--- src/rtl/wave_controller.sv ---
// Wave/difficulty controller: spawn pacing, kill-driven levelling, scoring and
// lives for a single-ship shooter, sequenced by an IDLE/PLAY/HIT/OVER FSM.
module wave_controller #(
  parameter int unsigned SPAWN_BASE      = 60,
  parameter int unsigned SPAWN_STEP      = 4,
  parameter int unsigned SPAWN_MIN       = 8,
  parameter int unsigned KILLS_PER_LEVEL = 10,
  parameter int unsigned MAX_ENEMIES     = 8,
  parameter int unsigned START_LIVES     = 3,
  parameter int unsigned HIT_FRAMES      = 90
) (
  input  logic        clk,
  input  logic        rst_n,
  input  logic        frame_tick,
  input  logic        start,
  input  logic [3:0]  enemy_count,
  input  logic [3:0]  kill_count,
  input  logic        collision,
  output logic        spawn,
  output logic        playing,
  output logic        game_over,
  output logic [3:0]  level,
  output logic [15:0] score,
  output logic [1:0]  lives
);

  localparam int unsigned TMAX = (SPAWN_BASE > SPAWN_MIN) ? SPAWN_BASE : SPAWN_MIN;
  localparam int unsigned TW   = $clog2(TMAX + 2);
  localparam int unsigned HW   = $clog2(HIT_FRAMES + 2);
  localparam int unsigned AW   = $clog2(KILLS_PER_LEVEL + 16);

  typedef enum logic [1:0] {S_IDLE, S_PLAY, S_HIT, S_OVER} state_e;

  state_e        state_q, state_d;
  logic [15:0]   score_q, score_d;
  logic [3:0]    level_q, level_d;
  logic [1:0]    lives_q, lives_d;
  logic [AW-1:0] acc_q, acc_d;
  logic [TW-1:0] timer_q, timer_d;
  logic [HW-1:0] hit_q, hit_d;
  logic          spawn_q, spawn_d;

  logic [16:0]   score_sum;
  logic [15:0]   score_next;
  logic [AW:0]   acc_sum;
  logic [AW-1:0] acc_sat;
  logic [AW-1:0] acc_next;
  logic [3:0]    level_next;

  // Signed arithmetic so a high level clamps to SPAWN_MIN instead of wrapping.
  function automatic logic [TW-1:0] interval(input logic [3:0] lvl);
    int iv;
    iv = int'(SPAWN_BASE) - int'(lvl) * int'(SPAWN_STEP);
    if (iv < int'(SPAWN_MIN)) iv = int'(SPAWN_MIN);
    return TW'(iv);
  endfunction

  always_comb begin
    score_sum  = {1'b0, score_q} + {13'b0, kill_count};
    score_next = score_sum[16] ? '1 : score_sum[15:0];
    // Accumulator saturates so a sustained kill flood cannot wrap it.
    acc_sum    = {1'b0, acc_q} + (AW + 1)'(kill_count);
    acc_sat    = acc_sum[AW] ? '1 : acc_sum[AW-1:0];
    acc_next   = acc_sat;
    level_next = level_q;
    if (32'(acc_sat) >= KILLS_PER_LEVEL) begin
      acc_next   = AW'(32'(acc_sat) - KILLS_PER_LEVEL);
      level_next = (level_q == 4'hF) ? level_q : level_q + 4'd1;
    end
  end

  always_comb begin
    state_d = state_q;
    score_d = score_q;
    level_d = level_q;
    lives_d = lives_q;
    acc_d   = acc_q;
    timer_d = timer_q;
    hit_d   = hit_q;
    spawn_d = 1'b0;
    unique case (state_q)
      S_IDLE, S_OVER: begin
        if (start) begin
          state_d = S_PLAY;
          score_d = '0;
          level_d = '0;
          lives_d = 2'(START_LIVES);
          acc_d   = '0;
          timer_d = TW'(SPAWN_BASE);
          hit_d   = '0;
        end
      end
      S_PLAY: begin
        score_d = score_next;
        acc_d   = acc_next;
        level_d = level_next;
        if (collision) begin
          if (lives_q > 2'd1) begin
            lives_d = lives_q - 2'd1;
            hit_d   = HW'(HIT_FRAMES);
            state_d = S_HIT;
          end else begin
            lives_d = '0;
            state_d = S_OVER;
          end
        end else if (frame_tick) begin
          if (timer_q != '0) begin
            timer_d = timer_q - TW'(1);
          end else if (32'(enemy_count) < MAX_ENEMIES) begin
            spawn_d = 1'b1;
            timer_d = interval(level_q);
          end
        end
      end
      S_HIT: begin
        score_d = score_next;
        acc_d   = acc_next;
        level_d = level_next;
        if (frame_tick) begin
          if (hit_q <= HW'(1)) begin
            hit_d   = '0;
            state_d = S_PLAY;
          end else begin
            hit_d = hit_q - HW'(1);
          end
        end
      end
      default: state_d = S_IDLE;
    endcase
  end

  always_ff @(posedge clk or negedge rst_n) begin
    if (!rst_n) begin
      state_q <= S_IDLE;
      score_q <= '0;
      level_q <= '0;
      lives_q <= '0;
      acc_q   <= '0;
      timer_q <= '0;
      hit_q   <= '0;
      spawn_q <= 1'b0;
    end else begin
      state_q <= state_d;
      score_q <= score_d;
      level_q <= level_d;
      lives_q <= lives_d;
      acc_q   <= acc_d;
      timer_q <= timer_d;
      hit_q   <= hit_d;
      spawn_q <= spawn_d;
    end
  end

  assign spawn     = spawn_q;
  assign playing   = (state_q == S_PLAY) || (state_q == S_HIT);
  assign game_over = (state_q == S_OVER);
  assign level     = level_q;
  assign score     = score_q;
  assign lives     = lives_q;

endmodule

--- config.mk ---
export PLATFORM = ihp-sg13g2
export DESIGN_NAME = wave_controller
export DESIGN_NICKNAME = d
export VERILOG_FILES = /design/src/rtl/wave_controller.sv
export SDC_FILE = /design/constraint.sdc
export NUM_CORES = 1
export LEC_CHECK = 0
export BUFFER_PORTS_ARGS = -buffer_cell sg13g2_buf_4
export CAP_MARGIN = 30
export CORE_MARGIN = 25
export CORE_UTILIZATION = 50
export CTS_CLUSTER_DIAMETER = 100
export CTS_CLUSTER_SIZE = 8
export DETAILED_ROUTE_END_ITERATION = 6
export PLACE_DENSITY = 0.74
export SLEW_MARGIN = 20
export SYNTH_ARGS = -nofsm -noshare
export SYNTH_HDL_FRONTEND = slang
export SYNTH_SLANG_ARGS = --single-unit
--- constraint.sdc ---
create_clock -name clk -period 1.5 [get_ports clk]
set_clock_uncertainty 0.1 [all_clocks]
set_input_delay 0.15 -clock clk [delete_from_list [all_inputs] [get_ports clk]]
set_output_delay 0.15 -clock clk [all_outputs]
set_load 0.005 [all_outputs]
==> results of run 1 <==
==> synthesized netlist by cell type, types with 10 or more instances <==
cell and instances:
nand3_1 16, o21ai_1 34, nor4_1 10, a21oi_1 23, nor2_1 23, nor2b_1 11
and2_1 17, nor3_1 19, dfrbpq_1 43, nand2_1 37, buf_1 10, inv_1 19
a22oi_1 15
==> layout make-up <==
cell class / instances / area (sq um)
repair buffers: 88 / 927
flip-flops and latches: 43 / 2110
clock buffers: 11 / 145
fillers: 531 / 3770
clock inverters: 5 / 27.2
multi-input cells: 272 / 2770
inverters: 20 / 111
==> final timing paths <==
kind,startpoint,to,slack (ns)
max in group asynchronous,rst_n,acc_q[4],0.88
min,rst_n,score[15],0.03
max,acc_q[2],acc_q[3],-0.02
max reg2reg,acc_q[2],acc_q[3],-0.02
min in group clk,kill_count[3],acc_q[4],0.07
min reg2reg,hit_q[5],hit_q[5],0.23
==> logic make-up after synthesis <==
kind of cell,Yosys count
AOI/OAI and AO/OA,85
and+or+nand+nor,172
muxes,6
DFF,43
xor gates and xnor gates,9
buffers and inverters,39
==> worst register-to-register path, stage delays in order (launching register included) <==
cell	delay, ns
dfrbpq_2	0.20
xnor2_1	0.10
buf_2	0.12
nor3_2	0.04
or4_1	0.28
buf_2	0.11
buf_8	0.08
buf_1	0.07
nor4_2	0.15
nor4_2	0.08
o21ai_1	0.05
==> power by group <==
group	internal, mW	switching, mW
combinational	0.993	1.24
clock	0.245	0.264
sequential	2.06	0.245
==> repair_timing <==
item,CTS,global route
cloned,0,0
endpoints found under the hold margin,1,0
setup buffers,0,7
hold buffers,1,0
resized for setup,1,21
pin swaps,0,5
setup endpoints to repair,1,17
==> sequential cells by signal, summed over array words and instances (netlist names) <==
name,cells
acc_q,5
hit_q,7
level,4
lives,2
score,16
spawn,1
state_q,2
timer_q,6
==> routing by layer <==
layer,track usage [%],up-vias,wire length [microns]
Metal1,-,1465,-
Metal2,15.1,1240,5400
Metal3,9.08,102,4420
Metal4,0.0194,0,504
Metal5,0,-,0
==> through the flow <==
stage	setup TNS, ns	hold WS, ns	utilization, %	cell area, sq um	worst slack, ns
5_1_grt	-0.650	0.00852	61.8	6090	-0.117
3_5_place_dp	-0.124	0.210	58.1	5730	-0.0376
4_1_cts	0	0.0184	60.1	5920	0.000338
3_3_place_gp	0	0.205	58.1	5730	0.0238
2_1_floorplan	-0.00129	0.117	-	5130	-0.00129
6_report	-0.0212	0.0270	61.8	6090	-0.0159
==> results.toml, run 1 <==
[logic_synthesis]
avgSynthCellArea_sq_um = 14.5
synth-warning-count = 1
synth_comb_area_leader = "simple AND/OR/NAND/NOR gates"
synth_mux_area_share_pct = 2.13
yosys.area_share.xor_xnor_pct = 2.55
ys_seq_area_share_pct = 41.1
syn_inst = 354
netlist_area_sq_um = 5120
synth_compound_area_share_pct = 16.8
synth_area_leader_cell = "dfrbpq_1"
synth_top_area_share_pct = 41.1
synth_seq_cells = 43
ys_types = 31
synth-simple-area-share_pct = 30.7
synthTopCellsByArea = "dfrbpq_1 (41%), o21ai_1 (6.0%), nand2_1 (5.2%), a21oi_1 (4.1%), nor3_1 (3.4%)"
syn-num-nets = 367
dominantRegCellSynth = "dfrbpq_1"

[cells_and_area]
fin_nets = 447
drive_above_1_share_pct = 16.6
diodes = 0
fin_cells = 439
layout_common_cells = "buf_1 (45), buf_4 (43), dfrbpq_1 (40)"
final_common_cell = "buf_1"
layout-area-overhead-vs-synth_pct = 19.0

[setup_path]
reg2reg_depth = 10
cp.arrival_ns = 1.50
end_kind = "flop"
slowest_stage = "or4_1"
cp-start-kind = "flop"
path_buf_inv = 4
cp_data_required_time_ns = 1.49
cp_top_family = "simple AND/OR/NAND/NOR gates"
crit_type = "reg -> reg"
critPathMaxFanout = 5
critical_path_cell_count = 10
cp_slowest_stage_delay_ns = 0.28
worstPathCellList = "xnor2_1 -> buf_2 -> nor3_2 -> or4_1 -> buf_2 -> buf_8 -> buf_1 -> nor4_2 -> nor4_2 -> o21ai_1"

[grt]
antenna_found_initial = 0
grt_max_degree = 9
gr-total-overflow = 0
grt_pass1_vias = 2651
grt_first_pass_wirelength_microns = 16100
grt.total_usage_pct = 5.89

[power_and_ir_drop]
vdd_drop_max_mv = 11.3
leakagePower_nw = 268
p_per_area_nw_per_um2 = 828
finalPower_mw = 5.05

[clock_tree]
clk_pin_slew_ns = 0.05
clock_latency_ns = 0.23
clock-root-buffer = "buf_4"
clockBufferDepth = 2
cts_sinks = 43
htreeDepth = 3
cts_tree = "built"
cts_made_buffers = 9

[placed_design]
dp_cells = 415
io_buffers = 34
dp_hpwl_microns = 7840
place_congestion = 0.498

[die]
rows = 26
start_util_pct = 52.0
taps = 0
io-pin-count = 38
die_h_microns = 151
die_x_microns = 151
dieArea_sq_um = 22900
core_sq_um = 9860

[timing]
fmax_mhz = 660
max_slew_margin_pct = 88.0
period_share_pct = 101
worstMarginPinSlew_ns = 0.302
worst_slack_ns = -0.0159
drv_fanout = 0
hold_viol = 0
setup_violations = 3
drv_slew = 0
rsz0062_at_grt = "yes"
period_minus_slack_ns = 1.52

[detailed_routing]
wire_per_inst_microns = 23.5
antenna_left = 0
drt-initial-drc-count = 271
drc = 0
drt-pass1-iter-count = 4
routed_wl_microns = 10300
vias_per_cell = 6.39
routed-via-count = 2807

[run_status]
violations = "negative setup slack"
status = "finished, violations left"

[flow_run]
maxCapViolCount = 0

[min_path]
hold_path_class = "in -> async"
(Power assumes the default switching activity.)
==> inputs of run 2 (changes only) <==
- ABC_AREA: default -> 1
- CORE_ASPECT_RATIO: default -> 1.4
- PLACE_DENSITY: 0.74 -> 0.75
==> run 2 against run 1 <==
  * The run still ends with negative setup slack unresolved
  * Cell count fell by 0.68%
  * Setup slack got worse by 0.11 ns
  * Power down 9.0%
  * Largest cell class is now registers
  * Highest routed layer unchanged
==> results.toml, run 2 <==
[grt]
grt_use_metal2_pct = 14.9
gr-total-overflow = 0
grt.total_usage_pct = 5.66
top_usage_layer = "Metal2"
antenna_found_initial = 0
grt_max_degree = 9
grt_pass1_vias = 2358
grt.metal3_usage_pct = 8.53
use_metal4_pct = 0
grt_first_pass_wirelength_microns = 13800

[clock_tree]
htreeDepth = 3
clock-root-buffer = "buf_4"
clk_pin_slew_ns = 0.05
clockBufferDepth = 2
cts_made_buffers = 9
cts_sinks = 43
clock_latency_ns = 0.23
cts_tree = "built"

[die]
io-pin-count = 38
start_util_pct = 51.5
rows = 29
taps = 0
die_h_microns = 162
die_x_microns = 130
dieArea_sq_um = 21100
core_sq_um = 8730

[logic_synthesis]
synth-warning-count = 1
yosys.area_share.xor_xnor_pct = 6.78
synth_area_leader_cell = "dfrbpq_1"
synth_mux_area_share_pct = 0
ys_types = 25
yosysMostFrequentCell = "o21ai_1"
ys_seq_area_share_pct = 46.8
synthTopCellsByArea = "dfrbpq_1 (47%), o21ai_1 (11%), nand2_1 (7.6%), inv_1 (5.6%), a21oi_1 (5.0%)"
syn-num-nets = 328
synth_comb_area_leader = "simple AND/OR/NAND/NOR gates"
ys_top_cells_by_count = "o21ai_1 (54), nand2_1 (47), inv_1 (46)"
synth_seq_cells = 43
synth_compound_area_share_pct = 18.1
dominantRegCellSynth = "dfrbpq_1"
synth-simple-area-share_pct = 20.9
avgSynthCellArea_sq_um = 14.3
synth_top_area_share_pct = 46.8
syn_inst = 315
netlist_area_sq_um = 4500

[timing]
hold_viol = 0
period_share_pct = 108
rsz0062_at_grt = "yes"
fmax_mhz = 616
setup_violations = 21
period_minus_slack_ns = 1.62
worst_slack_ns = -0.122
worstMarginPinSlew_ns = 0.269
drv_fanout = 0
max_slew_margin_pct = 89.3
drv_slew = 0
tns_ns = -1.51

[min_path]
hold_path_class = "in -> reg"

[placed_design]
dp_cells = 402
dp_slack_ns = -0.143
io_buffers = 34
dp_hpwl_microns = 6670
place_congestion = 0.499

[setup_path]
end_kind = "flop"
cp-start-kind = "flop"
critPathMaxFanout = 3
crit_end = "score[12]"
cp.arrival_ns = 1.63
regToRegSetupSlack_ns = -0.12
regToRegStartpoint = "score[0]"
worstSetupStartpoint = "score[0]"
reg2reg_depth = 15
cp_data_required_time_ns = 1.51
timing.rr.end = "score[12]"
crit_type = "reg -> reg"

[flow_run]
maxCapViolCount = 0

[cells_and_area]
fin_cells = 436
largest_register_ffs = 16
final_common_cell = "buf_1"
diodes = 0
fin_nets = 446
drive_above_1_share_pct = 18.1
layout_common_cells = "buf_1 (69), o21ai_1 (54), inv_1 (50)"
layout-area-overhead-vs-synth_pct = 27.6
fillCellCount = 447

[detailed_routing]
routed_wl_microns = 8570
drt-initial-drc-count = 175
routed-via-count = 2394
antenna_left = 0
drt-pass1-iter-count = 5
vias_per_cell = 5.49
drc = 0
wire_per_inst_microns = 19.6

[run_status]
violations = "negative setup slack"
status = "finished, violations left"

[power_and_ir_drop]
finalPower_mw = 4.59
leakagePower_nw = 222
p_per_area_nw_per_um2 = 800
vdd_drop_max_mv = 5.57
[run 2: worst min-delay path by stage]
stage	from	endpoint	slack (ns)	cells past startpoint
after CTS	frame_tick	spawn	0.005	3
after global placement	hit_q[5]	hit_q[5]	0.18	2
final	frame_tick	spawn	0.01	3
after global routing	frame_tick	spawn	0.002	3
after floorplan	enemy_count[3]	spawn	0.11	1
after detailed placement	hit_q[5]	hit_q[5]	0.19	2
[run 2: cell families after synthesis]
group / count (synthesis)
buf+inv: 52
compound gates: 87
flops: 43
xor+xnor: 21
simple gates: 112
[run 2: critical path, stage by stage, from the launching register on]
cell and delay, ns:
dfrbpq_2 0.19, nand2_2 0.04, o21ai_1 0.11, nand2_1 0.08, nand2_2 0.04, nand2_2 0.05, nand2_2 0.05, nand3_1 0.11
nor3_2 0.10, nand3_1 0.13, buf_1 0.11, nor2_1 0.06, nand3_1 0.09, buf_1 0.10, a21oi_2 0.07, o21ai_1 0.06
[run 2: layer usage]
| metal | vias up | routed length [microns] | part of all wire (%) |
|---|---|---|---|
| Metal2 | 1038 | 4810 | 56 |
| Metal3 | 47 | 3550 | 41 |
| Metal1 | 1309 | - | - |
| Metal5 | - | 0 | 0 |
| Metal4 | 0 | 206 | 2.4 |
[run 2: final cells by class]
class                   instances  area, sq um  share of cell area [%]
flip-flops and latches         43         2110                    36.8
multi-input cells             220         2090                    36.5
repair buffers                111         1100                    19.2
inverters                      48          270                    4.71
clock buffers                   9          131                    2.28
clock inverters                 5         27.2                   0.474
[run 2: power by group]
part / switching, mW / internal, mW
sequential: 0.181 / 2.04
clock: 0.267 / 0.231
combinational: 1.03 / 0.844
[run 2: stage by stage]
step / hold WS (ns) / utilization [%] / instance area, sq um
floorplan: 0.109 / - / 4510
global placement: 0.181 / 61.5 / 5370
detailed placement: 0.189 / 61.5 / 5370
CTS: 0.00546 / 64.0 / 5590
global route: 0.00239 / 65.7 / 5740
finish: 0.0123 / 65.7 / 5740
[run 2: what timing repair did]
action	4_1_cts	5_1_grt
gates resized for setup	4	12
pin swaps	8	13
hold buffers	1	0
setup buffers	5	14
setup endpoints to repair	19	37
hold endpoints to repair	1	0
